File: src/rtl/rv32_fetch_stage_pkg.sv
// Shared RV32 fetch definitions: FSM encoding, buffer geometry, NOP word and buffer entry type.
package rv32_fetch_stage_pkg;

  localparam int unsigned FETCH_BUF_DEPTH = 2;
  localparam int unsigned FETCH_CNT_W     = $clog2(FETCH_BUF_DEPTH + 1);

  localparam logic [31:0] NOP_INSTR = 32'h0000_0013;

  typedef logic [1:0] fetch_state_t;
  localparam fetch_state_t S_REQ   = 2'd0;
  localparam fetch_state_t S_WAIT  = 2'd1;
  localparam fetch_state_t S_FAULT = 2'd2;

  typedef struct packed {
    logic [31:0] pc;
    logic [31:0] instr;
    logic        fault;
  } fetch_entry_t;

  function automatic logic [31:0] next_pc(input logic [31:0] pc);
    return pc + 32'd4;
  endfunction

endpackage

File: src/rtl/rv32_fetch_buf.sv
// Small circular FIFO of fetched instructions; flush empties it but may accept a push that cycle.
module rv32_fetch_buf
  import rv32_fetch_stage_pkg::*;
(
  input  logic                   clk_i,
  input  logic                   rst_i,
  input  logic                   flush_i,
  input  logic                   push_i,
  input  fetch_entry_t           push_data_i,
  input  logic                   pop_i,
  output logic                   valid_o,
  output fetch_entry_t           head_o,
  output logic [FETCH_CNT_W-1:0] count_o
);

  localparam int unsigned PtrW = (FETCH_BUF_DEPTH > 1) ? $clog2(FETCH_BUF_DEPTH) : 1;

  fetch_entry_t           mem_q [FETCH_BUF_DEPTH];
  logic [PtrW-1:0]        rd_q, rd_d, wr_q, wr_d, wr_idx;
  logic [FETCH_CNT_W-1:0] cnt_q, cnt_d;
  logic                   do_pop, do_push, wr_en;

  function automatic logic [PtrW-1:0] ptr_inc(input logic [PtrW-1:0] p);
    return (p == PtrW'(FETCH_BUF_DEPTH - 1)) ? '0 : p + 1'b1;
  endfunction

  assign do_pop  = pop_i && (cnt_q != '0);
  // A push into a full buffer is accepted when a pop frees the head in the same cycle.
  assign do_push = push_i && ((32'(cnt_q) < FETCH_BUF_DEPTH) || do_pop);

  always_comb begin
    rd_d   = rd_q;
    wr_d   = wr_q;
    cnt_d  = cnt_q;
    wr_en  = 1'b0;
    wr_idx = wr_q;
    if (flush_i) begin
      rd_d   = '0;
      wr_idx = '0;
      wr_en  = push_i;
      wr_d   = push_i ? ptr_inc('0) : '0;
      cnt_d  = push_i ? FETCH_CNT_W'(1) : '0;
    end else begin
      if (do_push) begin
        wr_en = 1'b1;
        wr_d  = ptr_inc(wr_q);
      end
      if (do_pop) begin
        rd_d = ptr_inc(rd_q);
      end
      cnt_d = cnt_q + FETCH_CNT_W'(do_push) - FETCH_CNT_W'(do_pop);
    end
  end

  always_ff @(posedge clk_i) begin
    if (rst_i) begin
      rd_q  <= '0;
      wr_q  <= '0;
      cnt_q <= '0;
      for (int i = 0; i < FETCH_BUF_DEPTH; i++) begin
        mem_q[i] <= '0;
      end
    end else begin
      rd_q  <= rd_d;
      wr_q  <= wr_d;
      cnt_q <= cnt_d;
      if (wr_en) begin
        mem_q[wr_idx] <= push_data_i;
      end
    end
  end

  assign valid_o = (cnt_q != '0);
  assign head_o  = mem_q[rd_q];
  assign count_o = cnt_q;

endmodule

File: src/rtl/rv32_fetch_stage.sv
// RV32 instruction fetch: PC sequencing, single-outstanding memory requests, redirect and
// misaligned-target handling in front of a small instruction buffer.
module rv32_fetch_stage
  import rv32_fetch_stage_pkg::*;
#(
  parameter logic [31:0] RESET_PC = 32'h0000_0000
) (
  input  logic        clk,
  input  logic        rst,
  input  logic        redirect_valid,
  input  logic [31:0] redirect_target,
  output logic        imem_req_valid,
  input  logic        imem_req_ready,
  output logic [31:0] imem_req_addr,
  input  logic        imem_rsp_valid,
  input  logic [31:0] imem_rsp_data,
  output logic        if_valid,
  input  logic        if_ready,
  output logic [31:0] if_pc,
  output logic [31:0] if_instr,
  output logic        if_fault
);

  fetch_state_t state_q, state_d;
  logic [31:0]  pc_q, pc_d;
  logic [31:0]  addr_q, addr_d;
  logic         pend_q, pend_d;  // request driven but not yet accepted
  logic         out_q, out_d;    // request accepted, response not yet seen
  logic         drop_q, drop_d;  // the in-flight request belongs to a redirected-away stream

  logic                   can_issue, req_fire, rsp_hit, misaligned;
  logic                   buf_push, buf_pop, buf_valid;
  fetch_entry_t           buf_in, buf_head;
  logic [FETCH_CNT_W-1:0] buf_count;

  assign misaligned = (redirect_target[1:0] != 2'b00);
  assign can_issue  = (state_q == S_REQ) && !pend_q && !out_q && !drop_q &&
                      (32'(buf_count) < FETCH_BUF_DEPTH);

  assign imem_req_valid = !rst && (pend_q || can_issue);
  assign imem_req_addr  = pend_q ? addr_q : {pc_q[31:2], 2'b00};
  assign req_fire       = imem_req_valid && imem_req_ready;
  assign rsp_hit        = imem_rsp_valid && out_q;

  always_comb begin
    state_d  = state_q;
    pc_d     = pc_q;
    addr_d   = imem_req_valid ? imem_req_addr : addr_q;
    pend_d   = imem_req_valid && !imem_req_ready;
    out_d    = req_fire || (out_q && !imem_rsp_valid);
    // Stale-ness sticks to whatever request is still in the channel after this cycle.
    drop_d   = (redirect_valid || drop_q) && (pend_d || out_d);
    buf_push = 1'b0;
    buf_in   = '0;
    if (redirect_valid) begin
      pc_d = redirect_target;
      if (misaligned) begin
        state_d  = S_FAULT;
        buf_push = 1'b1;
        buf_in   = '{pc: redirect_target, instr: NOP_INSTR, fault: 1'b1};
      end else begin
        state_d = S_REQ;
      end
    end else begin
      case (state_q)
        S_REQ: begin
          if (req_fire && !drop_q) begin
            state_d = S_WAIT;
            pc_d    = next_pc(pc_q);
          end
        end
        S_WAIT: begin
          if (rsp_hit) begin
            state_d  = S_REQ;
            buf_push = 1'b1;
            buf_in   = '{pc: addr_q, instr: imem_rsp_data, fault: 1'b0};
          end
        end
        default: ;
      endcase
    end
  end

  always_ff @(posedge clk) begin
    if (rst) begin
      state_q <= S_REQ;
      pc_q    <= RESET_PC;
      addr_q  <= '0;
      pend_q  <= 1'b0;
      out_q   <= 1'b0;
      drop_q  <= 1'b0;
    end else begin
      state_q <= state_d;
      pc_q    <= pc_d;
      addr_q  <= addr_d;
      pend_q  <= pend_d;
      out_q   <= out_d;
      drop_q  <= drop_d;
    end
  end

  assign buf_pop = if_valid && if_ready;

  rv32_fetch_buf u_buf (
    .clk_i       (clk),
    .rst_i       (rst),
    .flush_i     (redirect_valid),
    .push_i      (buf_push),
    .push_data_i (buf_in),
    .pop_i       (buf_pop),
    .valid_o     (buf_valid),
    .head_o      (buf_head),
    .count_o     (buf_count)
  );

  assign if_valid = buf_valid && !rst;
  assign if_pc    = if_valid ? buf_head.pc    : '0;
  assign if_instr = if_valid ? buf_head.instr : '0;
  assign if_fault = if_valid && buf_head.fault;

endmodule
File: config.mk
export PLATFORM = asap7
export DESIGN_NAME = rv32_fetch_stage
export DESIGN_NICKNAME = d
export VERILOG_FILES = /design/src/rtl/rv32_fetch_stage_pkg.sv /design/src/rtl/rv32_fetch_buf.sv /design/src/rtl/rv32_fetch_stage.sv
export SDC_FILE = /design/constraint.sdc
export NUM_CORES = 1
export LEC_CHECK = 0
export BUFFER_PORTS_ARGS = -buffer_cell BUFx2_ASAP7_75t_R
export CAP_MARGIN = 20
export CORE_ASPECT_RATIO = 1.25
export CORE_MARGIN = 0.75
export CORE_UTILIZATION = 35
export CORNER = TC
export CTS_BUF_LIST = BUFx16f_ASAP7_75t_R
export DETAILED_ROUTE_END_ITERATION = 8
export GPL_TIMING_DRIVEN = 0
export SLEW_MARGIN = 20
export SYNTH_ARGS = -nofsm -noshare
export SYNTH_HDL_FRONTEND = slang
export SYNTH_SLANG_ARGS = --single-unit
File: constraint.sdc
# times in ps, capacitances in fF
create_clock -name clk -period 700 [get_ports clk]
set_input_delay 70 -clock clk [delete_from_list [all_inputs] [get_ports clk]]
set_output_delay 70 -clock clk [all_outputs]
set_load 10 [all_outputs]
Yosys cells after proc, flatten, opt, wreduce, memory -nomap -nowiden --
Memories as Yosys holds them, arrays and structs flattened. A register that Yosys moved wholly into a read port is not among the register bits. Index checks and enable logic that the tools add are counted.
Storage, ports and cells: memories 1, output and inout bits 99, register bits after elaboration 73, memory bits (writable) 130, word-level logic and storage cells 96, input bits 70
Cells by class: reduce and logical (&&, ||, !) cells 38, eq/ne operators 3, mux-type cells 39, add/subtract/negate cells 5, magnitude comparators 1
Memories:
- u_buf.mem_q | words 2, bits a word 65, read ports 1, clocked after memory_dff 1, write ports 2, line rv32_fetch_buf.sv:18 | fetch_entry_t mem_q [FETCH_BUF_DEPTH];
Operator list (count):
- 65-bit two-way mux | 5
- 32-bit two-way mux | 6
- 65-bit OR reduction | 1
- 32-bit by 3-bit adder with 32-bit output, second input constant | 1
- 1-bit two-way mux | 22
- 1-bit logical AND | 16
- 2-bit two-way mux | 5
- 2-bit nonzero test | 5
- 1-bit zero test | 6
- 1-bit logical OR | 5
- 2-bit case mux with 2 select lines | 1
- 3-bit by 2-bit != test with 1-bit output, second input constant | 1
- 3-bit != test, second input constant | 1
- 3-bit AND reduction | 1
- 3-bit nonzero test | 1
- 1-bit adder, second input constant | 2
- 2-bit by 1-bit adder with 2-bit output | 1
- 2-bit by 1-bit == test with 1-bit output, second input constant | 1
- 2-bit zero test | 1
- 2-bit less-than comparator, second input constant | 1
- 2-bit AND reduction | 1
- 2-bit OR reduction | 1
- 2-bit by 1-bit subtractor with 2-bit output | 1

Depth between registers and ports, before layout --
Gate-level depths: netlist of the first run.
depth in word-level cells 13, depth in mapped cells 8, depth with buffers taken out 5

Hierarchy --
A second synthesis of the first run with hierarchy kept.
Unflattened totals: cell total of the unflattened synthesis 1334, area total of the unflattened synthesis 163.486 um^2
Modules (own cells, without submodules):
- rv32_fetch_buf | sequential area each 39.366 um^2, cells an instance 679, area an instance 90.498 um^2, instances 1
- rv32_fetch_stage | sequential area each 19.537 um^2, cells an instance 655, area an instance 72.987 um^2, instances 1

Worst setup path after synthesis of the first run --
No wires, ideal clock.
path type input port to output port, start in rst, end out if_instr[10], cell stages on the path 6, slack 386.4 ps, buffers on the path 3, arrival 243.6 ps, required time 630.0 ps, cell sequence INVx1 BUFx2 OA21x2 BUFx2 BUFx2 OA211x2
Between the ends: longest elaborated chain between the ends 3
RTL lines:
- start: declaration | line rv32_fetch_stage.sv:9 | input logic rst,
- 1-bit zero test | line rv32_fetch_stage.sv:116 | assign if_valid = buf_valid && !rst;
- 1-bit logical AND | line rv32_fetch_stage.sv:116
- 32-bit two-way mux | line rv32_fetch_stage.sv:118 | assign if_instr = if_valid ? buf_head.instr : '0;
- end: declaration | line rv32_fetch_stage.sv:20 | output logic [31:0] if_instr,
Every way passes these cells.

Final worst setup path of the first run --
start reg u_buf.cnt_q[1], in the netlist u_buf.count_o[1], end out if_instr[3]
Between the ends: longest elaborated chain between the ends 3
RTL lines:
- start: declaration | line rv32_fetch_buf.sv:20 | logic [FETCH_CNT_W-1:0] cnt_q, cnt_d;
- start signal: assignment | line rv32_fetch_buf.sv:66 | cnt_q <= cnt_d;
- 2-bit nonzero test | line rv32_fetch_buf.sv:73 | assign valid_o = (cnt_q != '0);
- 1-bit logical AND | line rv32_fetch_stage.sv:116
- 32-bit two-way mux | line rv32_fetch_stage.sv:118
Every way passes these cells.

==> metrics, run 1 <==
status completed; commonest cells in the synthesized netlist DFFHQNx1, INVx1, AO21x1, BUFx2, NAND2x1; Seq pwr share 0.458; RR Startpoint u_buf.count_o[1]; Worst-path clk slew 18 ps; Synth Net Count 1355; Top Ports 169; M3 WL 2090 um; Total Nets Final 1537; share of flip-flops with an asynchronous set or reset 0; syn avg cell area 0.1218 sq um; antenna cells 0; CTS Buf Count 13; cells on worst reg2reg path 7; maximum vdd drop 1.757 mV; dpl ws 305.1 ps; Max Buffers Root-to-Sink 3; Post-CTS Resized 0; cell with the most instances after synthesis DFFHQNx1; CP endpoint if_instr[3]; crit start category flop; Slew @ Worst Pin 81.61 ps; routed wire length 4308 um; final setup vio count 0; Comb pwr share 0.208; Sw Ratio 0.3011; CTS sink count 202; Initial Utilization 0.3527; Int Power 565.3 uW; GRT Util Overall 0.09876; Avg WL per Cell 2.616 um; Syn Std Cell Area 156.6 sq um; Starting DRT DRC Count 216; CTS tree done; critical path type flop to output port; fin cells 1647; first-pass detailed-route iteration total 4; Synth Register Bits 202; critical path data required time 630 ps; Period minus WS final 428.1 ps; Yosys top cell area share 0.3762; Worst-Skew Late Latency 68 ps; Max-Cap Viols 0; wl on M2 1649 um; Power Dens Cells 4526 mW/mm^2; Gate Count Post-Synth 1285; total number of vias 12380; hold buffer count at CTS 0; clock group share of total power 0.334; Setup crit end kind output port; Area Overhead vs Synth 14.18%; pin count of the biggest net entering global routing 24; max_slew headroom 0.7450; routability cong. 0.5917; worst setup path start u_buf.count_o[1]; GRT overflow 0; post-route ant nets 0; Setup TNS Final 0 ps; first-pass GRT wire length 6330 um; crit path max fanout 10; HPWL after DPL 3260 um; vias in the first global route 11150; DR vias/cell 7.514; prevailing post-synth register cell DFFHQNx1; maximum clock frequency 2336 MHz; remaining routing DRC violations 0; port bufs 167; Yosys cell types 35; leading area contributor after synthesis DFFHQNx1; M4 wire len 432 um; Clock Skews 6.173 ps; row cnt 87; Final period util 0.6116; clock root buffer BUFx16f; Worst Hold Depth 3; static leakage 170.9 nW; post-CTS setup buffers 0; Cells after DPL 1626; Arr. time, crit path 358 ps; Final Hold Fails 0; Die Area 513.4 sq um; die width 20.42 um; RSZ-0062 raised after global routing false; Hold Crit Class input port to flop; warnings from Yosys 1; final slew viol count 0; Reg-to-Reg End u_buf.mem_q[0][45]; final worst slack 271.9 ps; htree depth 1; share of cells above drive strength 1 0.3530; switching pwr 243.6 uW; core area 444.0 sq um; register area share after synthesis 0.3762; top cells by area, synth DFFHQNx1, AO21x1, NAND2x1; Worst R2R Setup Slack 369 ps; Die H 25.15 um
[kinds of logic after synthesis]
logic type / share of synthesized area
flip-flops: 0.3762
buffers and inverters: 0.09060
XOR/XNOR: 0.005215
AO/OA/AOI/OAI: 0.2882
AND/OR/NAND/NOR: 0.2398
[routing by layer]
metal / global-route usage / share of wire / up-vias
M6: 0 / 0 / 0
M4: 0.02234 / 0.10 / 108
M2: 0.2305 / 0.38 / 6763
M3: 0.2025 / 0.49 / 759
M1: - / - / 4746
M5: 0.02322 / 0.031 / 0
M7: 0 / 0 / -
[area by class of cell]
type                    instances  area [sq um]
clock inverters                 7        0.4666
multi-input cells             838         83.49
fillers                      2287         265.2
repair buffers                167         12.17
well taps                     174         5.074
inverters                     132         5.774
plain buffers                 113         8.413
flip-flops and latches        202         58.90
clock buffers                  14         4.491
[layout by cell type, fill, tap and decap left out, types with 4 or more instances in the layout]
| cell type | netlist | layout |
|---|---|---|
| OR4x1 | 10 | 10 |
| OA21x2 | 66 | 66 |
| BUFx2 | 109 | 276 |
| INVx1 | 132 | 134 |
| AO22x1 | 20 | 20 |
| OA211x2 | 71 | 71 |
| AOI21x1 | 9 | 9 |
| AND3x1 | 65 | 65 |
| NOR2x1 | 78 | 78 |
| OR3x1 | 83 | 83 |
| OR2x2 | 6 | 6 |
| BUFx16f | 0 | 14 |
| OAI21x1 | 74 | 74 |
| AO21x1 | 109 | 109 |
| NAND2x1 | 109 | 109 |
| DFFHQNx1 | 202 | 202 |
| AND2x2 | 63 | 63 |
| AOI22x1 | 30 | 30 |
| INVx2 | 0 | 4 |
| AO32x1 | 19 | 19 |
[power groups by stage]
| stage | Combinational (mW) | Clock (mW) | Sequential, mW |
|---|---|---|---|
| final | 0.168 | 0.270 | 0.371 |
| after global routing | 0.175 | 0.281 | 0.370 |
| after CTS | 0.169 | 0.272 | 0.371 |
| after detailed placement | 0.168 | 0 | 0.382 |
| after global placement | 0.167 | 0 | 0.382 |
| after floorplan | 0.132 | 0 | 0.381 |
[worst min path at each step]
| stage | start | to | slack [ps] |
|---|---|---|---|
| floorplan | drop_q | drop_q | 58 |
| global placement | drop_q | drop_q | 60 |
| detailed placement | drop_q | drop_q | 61 |
| CTS | imem_req_ready | pend_q | 22 |
| global route | imem_req_ready | pend_q | 22 |
| finish | imem_req_ready | pend_q | 26 |
[flip-flops by register name, indices dropped and copies added, names as in the netlist, named ones only]
register       flops
pend_q             1
addr_q            32
drop_q             1
u_buf.count_o      2
state_q            2
u_buf.mem_q      130
u_buf.rd_q         1
out_q              1
pc_q              30
u_buf.wr_q         1
[per-stage QoR]
stage / utilization / total power [mW] / cell area [sq um] / hold WS [ps]
after CTS: 0.4027 / 0.8114 / 178.8 / 22.10
after global placement: 0.3915 / 0.5493 / 173.8 / 59.87
final: 0.4027 / 0.8091 / 178.8 / 25.53
after global routing: 0.4027 / 0.8265 / 178.8 / 22.10
after floorplan: - / 0.5121 / 156.6 / 58.09
after detailed placement: 0.3915 / 0.5499 / 173.8 / 60.55
[worst max-delay path, stage by stage (launching register included)]
cell	delay (ps)
DFFHQNx1	72
INVx1	23
OA21x2	37
BUFx2	36
BUFx2	37
OA211x2	43
BUFx2	37
(Power assumes the default switching activity.)
==> inputs of run 2 (changes only) <==
Settings changed: ABC_AREA from default to 1.
Clock period 700 ps to 400 ps, I/O delays scaled along.
==> run 2 against run 1 <==
  * Non-clock buffer count shrank 5
  * Synthesized cell count is 7.5% higher
  * Via count about the same
  * Combinational power up 97%
  * Clock skew up 1.3 ps
  * Final cell count is 7.1% higher
  * Global-route usage down 0.75 points
  * Largest power group unchanged
  * Highest routed layer unchanged
==> metrics, run 2 <==
status completed (unchanged); crit-path max cell delay 59 ps (was 72 ps); cell with the most instances after synthesis OAI21x1 (was DFFHQNx1); leading area contributor after synthesis DFFHQNx1 (unchanged); Worst-path clk slew 17 ps (was 18 ps); Final Hold Fails 0 (unchanged); routed wire length 4399 um (was 4308 um); Final Core Density 0.3990 (was 0.4027); Regs by FF count u_buf.mem_q (130), addr_q (32), pc_q (30) (unchanged); cell repeated most along the worst path BUFx2 (unchanged); Arr. time, crit path 345 ps (was 358 ps); Max stage delay cell, worst path BUFx2 (was DFFHQNx1); max_slew headroom 0.6507 (was 0.7450); static leakage 173.9 nW (was 170.9 nW); die width 21.67 um (was 20.42 um); first-pass GRT wire length 6626 um (was 6330 um); Cells after DPL 1735 (was 1626); Total Nets Final 1640 (was 1537); antenna cells 0 (unchanged); smallest hold slack 5.924 ps (was 25.53 ps); crit start category flop (unchanged); Gate Count Post-Synth 1381 (was 1285); Syn Std Cell Area 178.0 sq um (was 156.6 sq um); Initial Utilization 0.3519 (was 0.3527); Starting DRT DRC Count 121 (was 216); row cnt 93 (was 87); RSZ-0062 raised after global routing false (unchanged); Worst-Skew Late Latency 70 ps (was 68 ps); remaining routing DRC violations 0 (unchanged); first-pass detailed-route iteration total 3 (was 4); Register Area 58.90 sq um (unchanged); most common cell after layout, fill and taps aside BUFx2 (unchanged); commonest cells in the synthesized netlist OAI21x1, DFFHQNx1, NOR2x1 (was DFFHQNx1, INVx1, AO21x1, BUFx2, NAND2x1); top cells by area, synth DFFHQNx1, OAI21x1, NAND3x1 (was DFFHQNx1, AO21x1, NAND2x1); fin cells 1764 (was 1647); Clock Skews 7.510 ps (was 6.173 ps); pin count of the biggest net entering global routing 23 (was 24); Synth Register Bits 202 (unchanged); routability cong. 0.5675 (was 0.5917); max FFs per register 130 (unchanged); Final period util 0.9622; maximum clock frequency 2598 MHz; Max-Cap Viols 0 (unchanged); critical-path cell list BUFx2, BUFx2, NAND2x1, OA21x2, INVx1, BUFx2 (was INVx1, OA21x2, BUFx2, BUFx2, OA211x2, BUFx2); area of the multi-input gates 102.8 sq um (was 83.49 sq um); Max Buffers Root-to-Sink 3 (unchanged); share of cells above drive strength 1 0.2662 (was 0.3530); critical path data required time 360 ps (was 630 ps); Top Ports 169 (unchanged); prevailing post-synth register cell DFFHQNx1 (unchanged); Power Dens Cells 7579 mW/mm^2 (was 4526 mW/mm^2); Avg WL per Cell 2.494 um (was 2.616 um); CTS Buf Count 14 (was 13); Placed Area 195.6 sq um (was 173.8 sq um); core area 505.8 sq um (was 444.0 sq um); CTS sink count 202 (unchanged); CTS tree done (unchanged); Period minus WS final 384.9 ps; Setup crit end kind output port (unchanged); maximum vdd drop 3.079 mV (was 1.757 mV); post-route ant nets 0 (unchanged); HPWL after DPL 3489 um (was 3260 um); commonest non-fill, non-tap cells in the layout BUFx2, OAI21x1, DFFHQNx1 (was BUFx2, DFFHQNx1, INVx1); Die Area 578.8 sq um (was 513.4 sq um); FILL cells 2552 (was 2287); Setup TNS Final 0 ps (unchanged); GRT Util Overall 0.09121 (was 0.09876); Most flops, register u_buf.mem_q (unchanged); Hold Crit Class input port to flop (unchanged); dpl ws 60.57 ps (was 305.1 ps); warnings from Yosys 1 (unchanged); vias in the first global route 11760 (was 11150); crit path max fanout 19 (was 10); syn avg cell area 0.1289 sq um (was 0.1218 sq um); final worst slack 15.12 ps (was 271.9 ps); critical path type flop to output port (unchanged); Die H 26.71 um (was 25.15 um); Yosys top cell area share 0.3310 (was 0.3762); Slew @ Worst Pin 111.8 ps (was 81.61 ps); Synth Net Count 1451 (was 1355); GRT overflow 0 (unchanged); Yosys cell types 25 (was 35); total power 1.530 mW (was 809.1 uW); final instance area 201.8 sq um (was 178.8 sq um); clock root buffer BUFx16f (unchanged); final setup vio count 0 (unchanged); register area share after synthesis 0.3310 (was 0.3762); DR vias/cell 7.013 (was 7.514); total number of vias 12370 (was 12380); share of flip-flops with an asynchronous set or reset 0 (unchanged); final slew viol count 0 (unchanged); htree depth 1 (unchanged); port bufs 168 (was 167); Area Overhead vs Synth 13.40% (was 14.18%)
## run 2: cell count changes after synthesis, sizes merged, moves of 41 or more
cell	before	now
AOI21	9	78
OAI21	74	209
NAND3	1	141
OR3	83	1
NOR2	78	185
AND3	65	8
AO21	109	45
OA211	71	11
OA21	66	25
## run 2: path summary, 6_finish.rpt
path                            from  slack (ps)            endpoint  depth (start not counted)
setup / recovery              pend_q          15    imem_req_addr[5]                          6
hold / removal        imem_rsp_valid           6               out_q                          3
setup reg to reg          state_q[1]          69   u_buf.mem_q[1][5]                          9
hold reg to reg   u_buf.mem_q[0][63]          53  u_buf.mem_q[0][63]                          1
## run 2: final cells by class
| class | count | area share |
|---|---|---|
| clock inverter | 8 | 0.002818 |
| clock buffer | 16 | 0.02543 |
| sequential | 202 | 0.2919 |
| multi-input combinational | 909 | 0.5094 |
| buffer | 101 | 0.04422 |
| tap | 186 | 0.02688 |
| inverter | 168 | 0.03656 |
| timing repair buffer | 174 | 0.06286 |
## run 2: kinds of logic after synthesis
family          Yosys count  synth area share
flops                   202            0.3310
compound gates          404            0.2613
simple gates            487            0.3001
xor+xnor                 18           0.01622
buf+inv                 270           0.09143
## run 2: what timing repair did
action / in CTS / in global routing
hold buffers: 6 / 0
resized for setup: 4 / 2
pin swaps: 0 / 0
endpoints found under the hold margin: 6 / 0
setup buffers: 0 / 0
endpoints found under the setup margin: 40 / 29
## run 2: per-layer routing
layer	global-route usage	routed length, um
M2	0.2062	1729
M3	0.1976	2233
M4	0.01937	320
M5	0.01605	116
M6	0	0
M7	0	0
## run 2: where the power goes
part           switching, mW  internal (mW)  total (mW)
Clock                  0.236          0.283       0.519
Combinational          0.226          0.105       0.331
Sequential            0.0331          0.646       0.679
## run 2: worst max-delay path: cells and delay by family, from the launching register on
family / cells / cell delay (ps)
AOI/OAI and AO/OA: 1 / 29
DFF: 1 / 58
buffers and inverters: 4 / 160
and+or+nand+nor: 1 / 25
==> inputs of run 3 (changes only) <==
Clock period 400 ps to 350 ps, I/O delays scaled along.
==> run 3 against run 2 <==
  * Combinational power up 17%
  * Register-to-register slack worse by 55 ps
  * Routed wire length up 0.25%
  * Clock power up 14%
  * Clock skew up 0.18 ps
  * Non-clock buffer count up 8
  * Critical path type unchanged
  * Critical endpoint is now if_pc[23]
  * Highest routed layer unchanged
==> metrics, run 3 (synthesis gave the netlist of run 2 again) <==
status completed (unchanged); CTS Buf Count 14 (unchanged); Initial Utilization 0.3519 (unchanged); Max Buffers Root-to-Sink 3 (unchanged); Arr. time, crit path 305 ps (was 345 ps); Period minus WS final 339.7 ps; final setup vio count 0 (unchanged); cells on worst reg2reg path 9 (unchanged); max_slew headroom 0.6453 (was 0.6507); Setup crit end kind output port (unchanged); vias in the first global route 11810 (was 11760); DR vias/cell 6.984 (was 7.013); commonest non-fill, non-tap cells in the layout BUFx2, OAI21x1, DFFHQNx1 (unchanged); Sw Ratio 0.3234 (was 0.3239); maximum clock frequency 2944 MHz; Avg WL per Cell 2.489 um (was 2.494 um); clock group share of total power 0.338 (was 0.340); GRT overflow 0 (unchanged); dpl ws 15.57 ps (was 60.57 ps); Setup TNS Final 0 ps (unchanged); critical path data required time 315 ps (was 360 ps); Worst-path clk slew 18 ps (was 17 ps); static leakage 177.6 nW (was 173.9 nW); final worst slack 10.30 ps (was 15.12 ps); first-pass detailed-route iteration total 3 (unchanged); HPWL after DPL 3489 um (unchanged); total number of vias 12380 (was 12370); Worst Hold Depth 4 (was 3); Final period util 0.9706; Worst R2R Setup Slack 14 ps (was 69 ps); core area 505.8 sq um (unchanged); Die H 26.71 um (unchanged); switching pwr 567.9 uW (was 495.3 uW); Placed Area 195.6 sq um (unchanged); Area Overhead vs Synth 14.25% (was 13.40%); CTS tree done (unchanged); Die Area 578.8 sq um (unchanged); Hold Crit Class input port to flop (unchanged); crit start category flop (unchanged); critical path type flop to output port (unchanged); Seq pwr share 0.442 (was 0.444); RR Startpoint u_buf.count_o[1] (was state_q[1]); final instance area 203.3 sq um (was 201.8 sq um); max FFs per register 130 (unchanged); Clock Skews 7.692 ps (was 7.510 ps); Max-Cap Viols 0 (unchanged); GRT Util Overall 0.09145 (was 0.09121); maximum vdd drop 3.528 mV (was 3.079 mV); share of cells above drive strength 1 0.2699 (was 0.2662); first-pass GRT wire length 6645 um (was 6626 um); Reg-to-Reg End pc_q[30] (was u_buf.mem_q[1][5]); routed wire length 4410 um (was 4399 um); Slew @ Worst Pin 113.5 ps (was 111.8 ps); hold-critical path endpoint pc_q[20] (was out_q); crit path max fanout 10 (was 19); port bufs 168 (unchanged); Power Dens Cells 8637 mW/mm^2 (was 7579 mW/mm^2); Starting DRT DRC Count 120 (was 121); Most flops, register u_buf.mem_q (unchanged); post-route ant nets 0 (unchanged); antenna cells 0 (unchanged); most common cell after layout, fill and taps aside BUFx2 (unchanged); htree depth 1 (unchanged); clock root buffer BUFx16f (unchanged); Worst-Skew Late Latency 70 ps (about the same); remaining routing DRC violations 0 (unchanged); Comb pwr share 0.220 (was 0.217); pin count of the biggest net entering global routing 23 (unchanged); routability cong. 0.5675 (unchanged); row cnt 93 (unchanged); Regs by FF count u_buf.mem_q (130), addr_q (32), pc_q (30) (unchanged); CTS sink count 202 (unchanged); Top Ports 169 (unchanged); Int Power 1.188 mW (was 1.034 mW); Hold Startpoint redirect_target[20] (was imem_rsp_valid); die width 21.67 um (unchanged); Total Nets Final 1648 (was 1640); Final Hold Fails 0 (unchanged); RSZ-0062 raised after global routing false (unchanged); final slew viol count 0 (unchanged)
==> run 3: timing repair <==
item | in CTS | in global routing
resized for setup | 38 | 14
setup buffers | 2 | 1
hold buffers | 10 | 0
endpoints found under the setup margin | 75 | 59
endpoints found under the hold margin | 10 | 0
==> run 3: area by class of cell <==
type / instances / area [sq um]
inverters: 168 / 7.377
flip-flops and latches: 202 / 58.90
fillers: 2553 / 302.4
clock buffers: 16 / 5.132
clock inverters: 8 / 0.5686
repair buffers: 181 / 13.46
well taps: 186 / 5.424
multi-input cells: 909 / 102.8
plain buffers: 102 / 9.667
==> run 3: layer usage <==
layer | GRT usage | routed length (um) | vias up
M6 | 0 | 0 | 0
M7 | 0 | 0 | -
M2 | 0.2065 | 1729 | 6833
M4 | 0.01917 | 327 | 92
M5 | 0.01591 | 113 | 0
M1 | - | - | 4885
M3 | 0.1987 | 2240 | 565
==> run 3: critical path, cell delays in order, from the launching register on <==
cell and delay (ps):
DFFHQNx1 57, AOI21x1 15, BUFx2 33, BUFx6f 32
BUFx6f 30, OAI21x1 15, INVx1 10, BUFx2 37
==> run 3: worst max path at each step <==
stage	from	endpoint	slack, ps	cells after the start
after detailed placement	u_buf.count_o[1]	if_pc[29]	16	7
after CTS	u_buf.count_o[0]	if_pc[29]	0.5	7
after global placement	u_buf.count_o[1]	if_pc[29]	14	7
after global routing	u_buf.count_o[0]	if_pc[23]	0.1	7
after floorplan	state_q[1]	u_buf.mem_q[0][51]	53	9
final	u_buf.count_o[1]	if_pc[23]	10	7
==> run 3: metrics by stage <==
step | cells | hold slack [ps] | util | total power [mW]
6_report | 1772 | 3.553 | 0.4020 | 1.756
2_1_floorplan | 1381 | 32.41 | - | 1.099
4_1_cts | 1771 | 0.5441 | 0.4013 | 1.761
3_3_place_gp | 1735 | 53.16 | 0.3868 | 1.176
5_1_grt | 1772 | 2.448 | 0.4020 | 1.798
3_5_place_dp | 1735 | 53.61 | 0.3868 | 1.178
==> run 3: power groups by stage <==
stage | logic, mW | clock network (mW) | registers (mW)
after global routing | 0.403 | 0.617 | 0.777
after floorplan | 0.305 | 0 | 0.794
final | 0.386 | 0.594 | 0.776
after detailed placement | 0.379 | 0 | 0.799
after CTS | 0.387 | 0.597 | 0.777
after global placement | 0.378 | 0 | 0.798
